===== config.mk =====
export PLATFORM = ihp-sg13g2
export DESIGN_NAME = msk_clyde_sbox_layer
export DESIGN_NICKNAME = d
export VERILOG_FILES = /design/src/rtl/msk_clyde_sbox_layer.sv
export SDC_FILE = /design/constraint.sdc
export NUM_CORES = 1
export LEC_CHECK = 0
export BUFFER_PORTS_ARGS = -buffer_cell sg13g2_buf_2
export CAP_MARGIN = 20
export CORE_MARGIN = 20
export CORE_UTILIZATION = 30
export DETAILED_ROUTE_END_ITERATION = 10
export SLEW_MARGIN = 10
export SYNTH_ARGS = -nofsm -noshare
export SYNTH_HDL_FRONTEND = slang
export SYNTH_SLANG_ARGS = --single-unit

===== constraint.sdc =====
create_clock -name clk -period 13.48 [get_ports clk]
set_input_delay 1.348 -clock clk [delete_from_list [all_inputs] [get_ports clk]]
set_output_delay 1.348 -clock clk [all_outputs]
set_load 0.05 [all_outputs]

===== src/rtl/msk_clyde_sbox_layer.sv =====
// Masked Clyde-128 S-box layer over a column-ordered d-share sharing.
// P columns enter a 2-stage pipeline of masked AND gadgets each RUN cycle.

module msk_clyde_sbox_and #(
    parameter int d = 2
) (
    input  logic                   clk,
    input  logic                   rst,
    input  logic [d-1:0]           a_i,
    input  logic [d-1:0]           b_i,
    input  logic [d-1:0]           l_i,
    input  logic [d*(d-1)/2-1:0]   r_i,
    output logic [d-1:0]           c_q
);
    // t[i][j] is the partial product a_i&b_j; each off-diagonal pair shares one fresh bit.
    logic [d-1:0][d-1:0] t;
    logic [d-1:0]        c_d;

    for (genvar i = 0; i < d; i++) begin : g_row
        for (genvar j = 0; j < d; j++) begin : g_col
            if (i == j) begin : g_diag
                assign t[i][j] = (a_i[i] & b_i[j]) ^ l_i[i];
            end else if (i < j) begin : g_up
                assign t[i][j] = (a_i[i] & b_i[j]) ^ r_i[i*(2*d-i-1)/2 + (j-i-1)];
            end else begin : g_lo
                assign t[i][j] = (a_i[i] & b_i[j]) ^ r_i[j*(2*d-j-1)/2 + (i-j-1)];
            end
        end
    end

    always_comb begin
        c_d = '0;
        for (int i = 0; i < d; i++) c_d[i] = ^t[i];
    end

    always_ff @(posedge clk or posedge rst) begin
        if (rst) c_q <= '0;
        else     c_q <= c_d;
    end
endmodule

module msk_clyde_sbox_lane #(
    parameter int d = 2
) (
    input  logic                     clk,
    input  logic                     rst,
    input  logic [4*d-1:0]           col_i,
    input  logic [d*(d-1)-1:0]       r1_i,
    input  logic [d*(d-1)-1:0]       r2_i,
    output logic [4*d-1:0]           col_o
);
    localparam int R = d*(d-1)/2;

    logic [d-1:0] x0, x1, x2, x3;
    logic [d-1:0] y0_q, y1_q, y2_q, y3_q;
    logic [d-1:0] x0_q, x0_d, x3_q, x3_d;
    logic [d-1:0] y0_s2_q, y0_s2_d, y1_s2_q, y1_s2_d;

    assign x0 = col_i[0*d +: d];
    assign x1 = col_i[1*d +: d];
    assign x2 = col_i[2*d +: d];
    assign x3 = col_i[3*d +: d];

    msk_clyde_sbox_and #(.d(d)) u_g_y1 (
        .clk(clk), .rst(rst), .a_i(x0), .b_i(x1), .l_i(x2), .r_i(r1_i[0 +: R]), .c_q(y1_q));
    msk_clyde_sbox_and #(.d(d)) u_g_y0 (
        .clk(clk), .rst(rst), .a_i(x3), .b_i(x0), .l_i(x1), .r_i(r1_i[R +: R]), .c_q(y0_q));
    msk_clyde_sbox_and #(.d(d)) u_g_y3 (
        .clk(clk), .rst(rst), .a_i(y1_q), .b_i(x3_q), .l_i(x0_q), .r_i(r2_i[0 +: R]), .c_q(y3_q));
    msk_clyde_sbox_and #(.d(d)) u_g_y2 (
        .clk(clk), .rst(rst), .a_i(y0_q), .b_i(y1_q), .l_i(x3_q), .r_i(r2_i[R +: R]), .c_q(y2_q));

    always_comb begin
        x0_d    = x0;
        x3_d    = x3;
        y0_s2_d = y0_q;
        y1_s2_d = y1_q;
    end

    always_ff @(posedge clk or posedge rst) begin
        if (rst) begin
            x0_q    <= '0;
            x3_q    <= '0;
            y0_s2_q <= '0;
            y1_s2_q <= '0;
        end else begin
            x0_q    <= x0_d;
            x3_q    <= x3_d;
            y0_s2_q <= y0_s2_d;
            y1_s2_q <= y1_s2_d;
        end
    end

    assign col_o = {y3_q, y2_q, y1_s2_q, y0_s2_q};
endmodule

module msk_clyde_sbox_layer #(
    parameter int d     = 2,
    parameter int Nbits = 128,
    parameter int P     = 4
) (
    input  logic                          clk,
    input  logic                          rst,
    input  logic                          start,
    input  logic [Nbits*d-1:0]            cols_in,
    input  logic [P*4*d*(d-1)/2-1:0]      rnd,
    output logic                          busy,
    output logic                          done,
    output logic [Nbits*d-1:0]            cols_out
);
    localparam int NCH  = Nbits / (4*P);
    localparam int CW   = P*4*d;
    localparam int R    = d*(d-1)/2;
    localparam int HW   = P*2*R;
    localparam int CNTW = (NCH > 1) ? $clog2(NCH) : 1;

    localparam logic [1:0] IDLE  = 2'd0;
    localparam logic [1:0] RUN   = 2'd1;
    localparam logic [1:0] DRAIN = 2'd2;
    localparam logic [1:0] DONE  = 2'd3;

    logic [1:0]           state_q, state_d;
    logic [CNTW-1:0]      cnt_q, cnt_d;
    logic [Nbits*d-1:0]   in_q, in_d;
    logic [1:0]           vld_q, vld_d;
    logic [CNTW-1:0]      idx1_q, idx1_d, idx2_q, idx2_d;
    logic [Nbits*d-1:0]   cols_out_q, cols_out_d;
    logic                 issue;

    logic [P-1:0][4*d-1:0] lane_in, lane_out;

    assign lane_in = in_q[cnt_q*CW +: CW];

    for (genvar p = 0; p < P; p++) begin : g_lane
        msk_clyde_sbox_lane #(.d(d)) u_lane (
            .clk   (clk),
            .rst   (rst),
            .col_i (lane_in[p]),
            .r1_i  (rnd[p*2*R +: 2*R]),
            .r2_i  (rnd[HW + p*2*R +: 2*R]),
            .col_o (lane_out[p])
        );
    end

    always_comb begin
        state_d = state_q;
        cnt_d   = cnt_q;
        in_d    = in_q;
        issue   = 1'b0;
        case (state_q)
            IDLE: begin
                if (start) begin
                    in_d    = cols_in;
                    cnt_d   = '0;
                    state_d = RUN;
                end
            end
            RUN: begin
                issue = 1'b1;
                if (cnt_q == CNTW'(NCH-1)) begin
                    cnt_d   = '0;
                    state_d = DRAIN;
                end else begin
                    cnt_d = cnt_q + 1'b1;
                end
            end
            DRAIN: begin
                // Two cycles let the last chunk leave stage 2 before done.
                if (cnt_q == CNTW'(1)) begin
                    cnt_d   = '0;
                    state_d = DONE;
                end else begin
                    cnt_d = cnt_q + 1'b1;
                end
            end
            default: state_d = IDLE;
        endcase

        vld_d  = {vld_q[0], issue};
        idx1_d = cnt_q;
        idx2_d = idx1_q;

        cols_out_d = cols_out_q;
        if (vld_q[1]) cols_out_d[idx2_q*CW +: CW] = lane_out;
    end

    always_ff @(posedge clk or posedge rst) begin
        if (rst) begin
            state_q    <= IDLE;
            cnt_q      <= '0;
            in_q       <= '0;
            vld_q      <= '0;
            idx1_q     <= '0;
            idx2_q     <= '0;
            cols_out_q <= '0;
        end else begin
            state_q    <= state_d;
            cnt_q      <= cnt_d;
            in_q       <= in_d;
            vld_q      <= vld_d;
            idx1_q     <= idx1_d;
            idx2_q     <= idx2_d;
            cols_out_q <= cols_out_d;
        end
    end

    assign busy     = (state_q != IDLE);
    assign done     = (state_q == DONE);
    assign cols_out = cols_out_q;
endmodule


* Yosys cells after proc, flatten, opt, wreduce, memory -nomap -nowiden
Index checks and enable logic that the tools add are counted.
Word-level totals: register bits 589, latch bits 0, memory bits (writable) 0, bits in read-only memories 0, input port bits 275, output and inout bits 258, logic and storage cells 228, memories 0
Cells by class: add/sub/neg operators 2, $mul 0, divide/modulo/power cells 0, magnitude comparators 0, eq/ne operators 8, shift operators 3, mux-type cells 10, bitwise operators 128, reductions and logical operators 38
Operator list (number):
- bitwise mux 256 bit | 1
- variable shift 32 x 34 -> 256 bit (first input constant) | 1
- indexed part select 256 x 9 -> 32 bit | 1
- indexed part select 32 x 34 -> 256 bit | 1
- bitwise AND 1 bit | 64
- parity 2 bit | 32
- XOR 1 bit | 64
- negation 8 -> 34 bit | 1
- 2-to-1 mux 3 bit | 3
- one-hot mux 3 bit (3 select lines) | 1
- 2-to-1 mux 2 bit | 3
- != test 2 bit (second input constant) | 3
- one-hot mux 2 bit (3 select lines) | 1
- == test 2 bit (second input constant) | 2
- AND reduction 2 bit | 2
- adder 3 x 1 -> 3 bit (second input constant) | 1
- == test 3 x 1 -> 1 bit (second input constant) | 1
- == test 3 bit (second input constant) | 1
- AND reduction 3 bit | 1
- nonzero test 3 bit | 1
- == test 2 x 1 -> 1 bit (second input constant) | 1
- zero test 2 bit | 1
- nonzero test 2 bit | 1
- 2-to-1 mux 1 bit | 1

* Logic depth before layout (Yosys ltp)
Gate-level depths: netlist (run 1).
depth after elaboration 4, depth in mapped cells 9, depth with buffers taken out 5

* Cells and area by module
From an unflattened synthesis (run 1), not the netlist that was laid out.
Unflattened totals: cells, all modules 1484, area total of the unflattened synthesis 45421.7 um2
Modules (own cells, without submodules):
- msk_clyde_sbox_layer | times used 1, cells each 1288, area an instance 40776.8 um2
- msk_clyde_sbox_and | times used 16, cells each 10, area an instance 190.5 um2
- msk_clyde_sbox_lane | times used 4, cells each 9, area an instance 399.2 um2

* Worst setup path before layout (run 1)
No wires, ideal clock.
path kind input to register, start in start, end reg in_q[0], arrival time 1.831 ns, data required time 13.358 ns, slack 11.527 ns, stages 5, path buffers 3, path through nand2_1 buf_4 buf_8 buf_8 mux2_1
On the way: word-level cells in the longest chain between the ends 1
Ends and longest elaborated chain:
- start: declaration | RTL line 104 | input logic start,
- AND reduction 2 bit (no source line)
- end signal: assignment | RTL line 199 | in_q <= in_d;
- end: declaration | RTL line 124 | logic [Nbits*d-1:0] in_q, in_d;
No other way between the ends. A chain may end at the register's enable or synchronous reset.

==> key figures, run 1 <==
Clock tree
  • Clk Latency, worst-skew pair: 350 ps
  • Reg clk slew, reported paths: 20 ps
  • Post-cts sizing count: 0
  • CTS Hold Bufs: 0
  • Root Driver: buf_16
  • Number of CTS-inserted buffers: 91
  • Post CTS Setup Buffer Count: 0
  • CTS HTree Levels: 4
  • Sink Count: 589
  • TritonCTS clock tree: done
  • Maximum buffer depth of the clock tree: 3

Setup path
  • Critical Path RT: 13640 ps
  • Worst reg2reg endpoint: in_q[104]
  • Worst Setup Path Type: in -> async
  • Crit-path max FO: 8
  • Crit path to: in_q[72]
  • FF-to-FF Start: state_q[0]
  • CP Data Arrival Time: 3570 ps
  • Reg2Reg Setup Slack: 10900 ps
  • Worst reg2reg path depth: 10
  • Worst setup path startpoint: rst
  • Startpoint types: primary input
  • Crit end category: asynchronous set/reset pin

Run status
  • Failing checks: max-fanout violations
  • Status: finished, violations left

Synth
  • Xor/xnor share of the synthesized area: 2.60%
  • Simple-gate share of the synthesized area: 1.04%
  • Register area share after synthesis: 64.6%
  • Mux contribution to synthesized area: 27.7%
  • Compound-gate portion of the synthesized area: 0.215%
  • Syn Area/Cell: 30.4 um^2
  • Synth top area cells: dfrbpq_1, mux2_1, mux4_1
  • Synth top area share: 64.6%
  • Largest family of logic cells by synthesized area: multiplexers
  • Syn Std Cell Area: 44600 um^2
  • Dominant cell type by area after synthesis: dfrbpq_1
  • Cells after Synth: 1470
  • Yosys Warn Count: 1
  • Syn_nets: 1745
  • Synth cell types: 21
  • #FFs+latches synth: 589

GRT
  • Initial antenna violation count: 1
  • Largest net degree at the start of global routing: 17
  • Vias in the first global route: 15900
  • GRT overflow: 0
  • GRT Total Usage: 7.14%
  • Global-route wire length before repair: 143000 um

Placement
  • Port Buffer Count: 532
  • Post-DP HPWL: 82100 um
  • Gpl congestion: 0.611
  • Area after DPL: 49200 um^2

Timing
  • Worst slew pin tran: 716 ps
  • RSZ-0062 raised after global routing: no
  • Final Setup Violations: 0
  • Period utilisation layout: 25.3%
  • Max-fanout violation count: 1
  • Fmax: 294 MHz
  • Final hold violation count: 0
  • Clock Skew: 24.7 ps
  • Final min period: 3400 ps
  • Max-slew violations: 0
  • Final setup TNS: 0 ps
  • Slew Limit Headroom: 71.4%

Die
  • Initial Util: 30.3%
  • Die W: 426 um
  • Tapcells: 0
  • Core footprint: 147000 um^2
  • Row Count: 101
  • Ports: 533
  • Die area: 181000 um^2
  • Die Height: 426 um

Power and ir drop
  • PwrDens: 153 nW/um^2
  • LEAKAGE: 6.32 uW
  • Total Power: 8180 uW
  • Max VDD drop: 2140 uV

Job
  • Max Cap Viol: 0

Min path
  • HP Class: reg -> reg

Routing
  • Via density: 6.44
  • Vias: 14000
  • DRC violations left: 0
  • DR WL/cell: 47.0 um
  • Drt total wl: 102000 um
  • ANT nets after route: 0
  • DRT iter0 DRCs: 517
  • DRT Pass-1 Iters: 4

Cells and area
  • Commonest non-fill, non-tap cell in the layout: dfrbpq_1
  • Area Growth Syn to Fin: 20.0%
  • Commonest non-fill, non-tap cells in the layout: dfrbpq_1, buf_2, mux2_1, buf_1, buf_16
  • Design area: 53600 um^2
  • Fill count: 8671
  • Layout cell share with drive strength beyond 1: 29.7%
  • Nets: 2443
-- sequential cells by signal, summed over array words and instances (netlist names) --
register	count
g_lane.u_lane.u_g_y1.c_q	8
state_q	2
cnt_q	3
in_q	256
vld_q	2
g_lane.u_lane.y0_s2_q	8
g_lane.u_lane.y1_s2_q	8
g_lane.u_lane.u_g_y2.c_q	8
cols_out	256
idx2_q	3
g_lane.u_lane.x0_q	8
g_lane.u_lane.u_g_y3.c_q	8
g_lane.u_lane.u_g_y0.c_q	8
idx1_q	3
g_lane.u_lane.x3_q	8
-- synth_stat cells --
cell / instances
a21oi_1: 1
a221oi_1: 1
buf_1: 38
buf_16: 6
buf_2: 35
buf_4: 8
buf_8: 30
dfrbpq_1: 589
inv_1: 5
mux2_1: 530
mux2_2: 15
mux4_1: 64
nand2_1: 39
nand2b_1: 8
nand3_1: 4
nor2_1: 7
nor2_2: 1
o21ai_1: 8
or2_1: 1
xnor2_1: 32
xor2_1: 48
-- power by group --
group | internal (uW) | switching, uW
sequential | 3620 | 422
clock | 1050 | 527
combinational | 1190 | 1370
total | 5860 | 2320
-- area by class of cell --
class	instances	area, um^2	share of cell area, %
Timing Repair Buffer	722	6210	11.6
Clock buffer	98	4420	8.25
Sequential cell	589	28900	53.8
Inverter	5	27.2	0.0508
Multi-Input combinational cell	759	14100	26.3
Antenna cell	1	5.44	0.0102
-- stage by stage --
| stage | utilization [%] | setup slack [ps] | hold WS (ps) | std cells |
|---|---|---|---|---|
| detailed placement | 33.4 | 9670 | 184 | 2075 |
| CTS | 36.4 | 10080 | 165 | 2173 |
| finish | 36.4 | 10080 | 178 | 2174 |
| global placement | 33.4 | 9790 | 188 | 2075 |
| global route | 36.4 | 9930 | 82.3 | 2173 |
| floorplan | - | 2040 | 184 | 1470 |
-- cells by family after synthesis --
| family | count (synthesis) |
|---|---|
| buf+inv | 122 |
| compound gates | 10 |
| simple gates | 60 |
| xor+xnor | 80 |
| mux | 609 |
| flops | 589 |
-- critical path, cell delays in order --
cell	delay, ps
buf_2	60
inv_1	70
buf_1	220
buf_1	280
buf_1	230
buf_1	170
buf_1	200
buf_1	240
buf_1	240
buf_1	240
buf_1	250
-- per-layer routing --
metal   global-route usage, %  wire length [um]  share of wire [%]  up-vias
Metal5                      0                 0                  0        -
Metal4                 0.0572               498               0.49        0
Metal3                   12.4             48400                 47       84
Metal2                   16.4             53100                 52     6729
Metal1                      -                 -                  -     7184
-- how the worst min path moves through the flow --
stage | cells past startpoint | to | from
after floorplan | 0 | idx2_q[0] | idx1_q[0]
after global placement | 0 | idx2_q[0] | idx1_q[0]
after detailed placement | 0 | idx2_q[1] | idx1_q[1]
after CTS | 0 | g_lane[0].u_lane.y0_s2_q[0] | g_lane[0].u_lane.u_g_y0.c_q[0]
after global routing | 0 | idx2_q[2] | idx1_q[2]
final | 0 | idx2_q[2] | idx1_q[2]
(Power assumes the default switching activity.)
==> run 2: changes to the inputs <==
Clock period 13.48 ns to 3.5 ns, I/O delays scaled along.
==> key figures, run 2 (synthesis gave the netlist of run 1 again) <==
Routing
  • DRC violations left: 0
  • Drt total wl: 105000 um
  • DRT iter0 DRCs: 544
  • Vias: 14100
  • ANT nets after route: 0
  • DR WL/cell: 48.3 um
  • Via density: 6.49
  • DRT Pass-1 Iters: 4

Cells and area
  • Area Growth Syn to Fin: 20.2%
  • Commonest non-fill, non-tap cells in the layout: dfrbpq_1, buf_2, mux2_1, buf_1, buf_16
  • Fill count: 8665
  • Area of the multi-input gates: 14100 um^2
  • Nets: 2449
  • Diodes inserted: 0
  • Core Util, Final: 36.5%
  • Design area: 53700 um^2
  • Commonest non-fill, non-tap cell in the layout: dfrbpq_1
  • Sequential cell area: 28900 um^2
  • Layout cell share with drive strength beyond 1: 30.2%

Placement
  • Post-DP HPWL: 84200 um
  • Area after DPL: 49200 um^2
  • Port Buffer Count: 532
  • Gpl congestion: 0.616

Setup path
  • FF-to-FF Start: cnt_q[0]
  • Crit end category: flip-flop
  • Startpoint types: flip-flop
  • Worst reg2reg endpoint: g_lane[2].u_lane.u_g_y0.c_q[1]
  • Critical Path RT: 3710 ps
  • Worst Setup Path Type: reg -> reg
  • Crit-path max FO: 8
  • Worst reg2reg path depth: 8
  • Reg2Reg Setup Slack: 1590 ps
  • Worst setup path startpoint: cnt_q[0]
  • CP Data Arrival Time: 2120 ps

Die
  • Die area: 181000 um^2
  • Core footprint: 147000 um^2
  • Row Count: 101
  • Tapcells: 0
  • Ports: 533
  • Initial Util: 30.3%
  • Die Height: 426 um
  • Die W: 426 um

Timing
  • Final Setup Violations: 0
  • Final min period: 1910 ps
  • Final hold violation count: 0
  • Period utilisation layout: 54.5%
  • Worst slew pin tran: 897 ps
  • Max-fanout violation count: 1
  • Fin Hold WS: 184 ps
  • Max-slew violations: 0
  • Clock Skew: 32.4 ps
  • RSZ-0062 raised after global routing: no
  • Final setup TNS: 0 ps
  • Fmax: 524 MHz
  • Slew Limit Headroom: 64.2%

GRT
  • GRT overflow: 0
  • GRT Total Usage: 7.38%
  • Global-route wire length before repair: 147000 um
  • Largest net degree at the start of global routing: 17
  • Vias in the first global route: 16000
  • Initial antenna violation count: 1

Clock tree
  • TritonCTS clock tree: done
  • Post CTS Setup Buffer Count: 0
  • Root Driver: buf_16
  • CTS Hold Bufs: 0
  • Maximum buffer depth of the clock tree: 3
  • Clk Latency, worst-skew pair: 360 ps
  • Sink Count: 589
  • Reg clk slew, reported paths: 20 ps
  • Number of CTS-inserted buffers: 91
  • CTS HTree Levels: 4
  • Post-cts sizing count: 0

Job
  • Max Cap Viol: 0

Power and ir drop
  • Total Power: 31500 uW
  • LEAKAGE: 6.31 uW
  • PwrDens: 586 nW/um^2
  • Max VDD drop: 6350 uV

Run status
  • Failing checks: max-fanout violations
  • Status: finished, violations left

Min path
  • Hold Path End: in_q[218]
  • Cells on Worst Hold Path: 2
  • HP Start: cols_in[218]
  • HP Class: in -> reg
run 2: layer usage:
layer	GRT usage, %	vias up	wire [um]
Metal5	0	-	14
Metal4	0.0252	2	1110
Metal3	13.1	126	51200
Metal2	16.7	6823	52900
Metal1	-	7188	-
run 2: layout make-up:
type | count | area share, %
Clock buffer | 98 | 8.24
Inverter | 5 | 0.0609
Multi-Input combinational cell | 759 | 26.2
Sequential cell | 589 | 53.8
Timing Repair Buffer | 728 | 11.7
run 2: worst max-delay path, cell delays in order (launching register included):
cell	delay, ps
dfrbpq_1	290
buf_1	270
buf_2	240
buf_1	300
mux4_1	210
mux2_2	170
xor2_1	110
nand2_1	90
xnor2_1	110
run 2: stage by stage:
step / cells / worst slack (ps)
floorplan: 1470 / 424
global placement: 2081 / 1630
detailed placement: 2081 / 1580
CTS: 2179 / 1530
global route: 2179 / 1430
finish: 2179 / 1590
run 2: where the power goes:
part	switching, uW	internal (uW)
clock network	2060	4040
registers	1710	13900
logic	5110	4590
total	8880	22600
run 2: worst max path at each step:
stage                                                end  slack, ps  cells after the start
after global placement    g_lane[2].u_lane.u_g_y0.c_q[1]       1630                      8
after detailed placement  g_lane[2].u_lane.u_g_y0.c_q[1]       1580                      8
final                     g_lane[2].u_lane.u_g_y0.c_q[1]       1590                      8
after floorplan                                 cnt_q[0]        420                      1
after CTS                 g_lane[0].u_lane.u_g_y0.c_q[0]       1530                      7
after global routing      g_lane[2].u_lane.u_g_y0.c_q[1]       1430                      8
==> run 3: changes to the inputs <==
Settings changed: ABC_AREA from default to 1.
Clock period 3.5 ns to 1.7 ns, I/O delays scaled along.
==> key figures, run 3 <==
Run status
  • Status: finished, violations left
  • Failing checks: max-fanout violations

Die
  • Die W: 441 um
  • Ports: 533
  • Die Height: 441 um
  • Row Count: 105
  • Tapcells: 0
  • Core footprint: 159000 um^2
  • Die area: 195000 um^2
  • Initial Util: 30.4%

Setup path
  • Crit end category: flip-flop
  • CP Data Arrival Time: 1710 ps
  • FF-to-FF Start: cnt_q[0]
  • Worst reg2reg path depth: 13
  • Largest delay share family, worst path: simple AND/OR/NAND/NOR gates
  • Reg2Reg Setup Slack: 200 ps
  • Crit path cell chain: nor2_2, buf_8, buf_2, buf_2, nand2_1, nand3_1, nor2b_1, nor2_2, nand2_2, nand2_1, nand2_1, nand2_1, nand2_1
  • Worst Setup Path Type: reg -> reg
  • Crit-path max FO: 8
  • CP max stage cell: dfrbpq_2
  • Critical Path RT: 1910 ps
  • Cell mode on critical path: nand2_1
  • Startpoint types: flip-flop
  • Crit path buf inv count: 3
  • Worst reg2reg endpoint: g_lane[1].u_lane.u_g_y1.c_q[0]
  • Worst path max stage delay: 240 ps

Synth
  • Most frequent cells after synthesis: nand2_1, dfrbpq_1, o21ai_1
  • #FFs+latches synth: 589
  • Compound-gate portion of the synthesized area: 8.41%
  • Most numerous cell in the Yosys netlist: nand2_1
  • Cells after Synth: 2579
  • Synth top area share: 59.7%
  • Syn_nets: 2854
  • Simple-gate share of the synthesized area: 16.3%
  • Register area share after synthesis: 59.7%
  • Yosys Warn Count: 1
  • Largest family of logic cells by synthesized area: simple AND/OR/NAND/NOR gates
  • Mux contribution to synthesized area: 6.98%
  • Primary FF master, synth: dfrbpq_1
  • Synth top area cells: dfrbpq_1, nand2_1, mux2_1
  • Synth cell types: 29
  • Syn Area/Cell: 18.7 um^2
  • Syn Std Cell Area: 48400 um^2
  • Xor/xnor share of the synthesized area: 2.01%
  • Dominant cell type by area after synthesis: dfrbpq_1

Power and ir drop
  • Comb power frac: 33.9%
  • Clock power share: 19.3%
  • PwrDens: 1050 nW/um^2
  • Power Internal: 44200 uW
  • LEAKAGE: 6.57 uW
  • Switching Power: 21100 uW
  • Switching share of total power: 32.2%
  • Max VDD drop: 32100 uV
  • Register share of total power: 46.9%

Min path
  • HP Start: cols_in[180]
  • Hold Path End: in_q[180]
  • HP Class: in -> reg
  • Cells on Worst Hold Path: 2

Timing
  • Slew Limit Headroom: 87.2%
  • Max-fanout violation count: 1
  • Final Setup Violations: 0
  • Final setup TNS: 0 ps
  • Worst slew pin tran: 321 ps
  • Final hold violation count: 0
  • Final min period: 1500 ps
  • Period utilisation layout: 88.0%
  • RSZ-0062 raised after global routing: no
  • Clock Skew: 14.0 ps
  • Fmax: 669 MHz
  • Max-slew violations: 0

Routing
  • DRT Pass-1 Iters: 5
  • Detail Route Metal4 WL: 3500 um
  • Drt total wl: 134000 um
  • DR WL/cell: 36.9 um
  • Top Layer Used: Metal5
  • ANT nets after route: 0
  • DRT iter0 DRCs: 1120
  • Routed wire length on Metal3: 66300 um
  • DRC violations left: 0
  • Vias: 21700
  • Via density: 5.96
  • Wl on Metal2: 64200 um

Placement
  • Gpl congestion: 0.600
  • Post-DP HPWL: 103000 um
  • Area after DPL: 53900 um^2
  • Port Buffer Count: 532

Cells and area
  • Commonest non-fill, non-tap cells in the layout: nand2_1, dfrbpq_1, buf_2, o21ai_1, buf_1
  • Commonest non-fill, non-tap cell in the layout: nand2_1
  • Design area: 62200 um^2
  • Area Growth Syn to Fin: 28.7%
  • Nets: 3907
  • Core Util, Final: 39.1%
  • Fill count: 9581
  • Layout cell share with drive strength beyond 1: 22.3%
  • Diodes inserted: 0

GRT
  • Vias in the first global route: 22600
  • GRT Total Usage: 8.69%
  • GRT overflow: 0
  • Initial antenna violation count: 12
  • Largest net degree at the start of global routing: 17
  • Global-route wire length before repair: 189000 um

Clock tree
  • CTS HTree Levels: 4
  • Number of CTS-inserted buffers: 91
  • Root Driver: buf_16
  • Maximum buffer depth of the clock tree: 3
  • Sink Count: 589
  • TritonCTS clock tree: done
  • Reg clk slew, reported paths: 30 ps
  • Clk Latency, worst-skew pair: 340 ps

Job
  • Max Cap Viol: 0
==> run 3: final cells by class <==
cell class	instances	area [um^2]	area share [%]
clock buffers	97	4400	7.07
clock inverters	2	12.7	0.0204
inverters	140	820	1.32
multi-input cells	1680	16300	26.2
flip-flops and latches	589	28900	46.4
repair buffers	1130	11800	19.0
==> run 3: stage by stage <==
stage	setup slack (ps)	power, uW	hold slack, ps	instances
finish	204	65300	37.8	3638
global route	13.8	68400	3.72	3638
CTS	63.1	65500	0.193	3633
detailed placement	133	52400	184	3298
global placement	150	52100	185	3297
floorplan	35.1	46100	184	2579
==> run 3: cells by family (layout without fill, tap and decap cells) <==
logic type / after synthesis / count (layout)
flops: 589 / 589
xor+xnor: 67 / 67
compound gates: 440 / 440
mux: 186 / 186
simple gates: 987 / 987
buf+inv: 310 / 1369
==> run 3: what timing repair did <==
action / CTS / global route
endpoints found under the hold margin: 236 / 5
resized for setup: 0 / 3
hold buffers: 236 / 5
endpoints found under the setup margin: 0 / 6
setup buffers: 0 / 0
==> run 3: metal layers <==
layer,global-route usage [%],vias to the layer above
Metal1,-,11000
Metal3,15.6,471
Metal5,0,-
Metal2,19.3,10200
Metal4,0.207,26
==> run 3: worst max path at each step <==
stage                     startpoint                        endpoint  cells after the start
after floorplan                  rst                        cnt_q[0]                      1
after global placement      cnt_q[0]  g_lane[1].u_lane.u_g_y1.c_q[1]                     10
after detailed placement    cnt_q[0]  g_lane[1].u_lane.u_g_y1.c_q[1]                     10
after CTS                   cnt_q[0]  g_lane[1].u_lane.u_g_y1.c_q[1]                     10
after global routing        cnt_q[0]  g_lane[1].u_lane.u_g_y1.c_q[0]                     14
final                       cnt_q[0]  g_lane[1].u_lane.u_g_y1.c_q[0]                     13
==> run 3: worst register-to-register path, delay by kind of cell (launching register included) <==
kind,cells,stage delay [ps]
buf+inv,3,410
flops,1,240
simple gates,10,720
==> run 3: power by group through the flow <==
stage          Sequential [uW]  Clock, uW  Combinational [uW]
3_5_place_dp             30800          0               21700
5_1_grt                  31100      13200               24100
3_3_place_gp             30700          0               21300
6_report                 30600      12600               22100
4_1_cts                  30600      12700               22100
2_1_floorplan            33500          0               12600
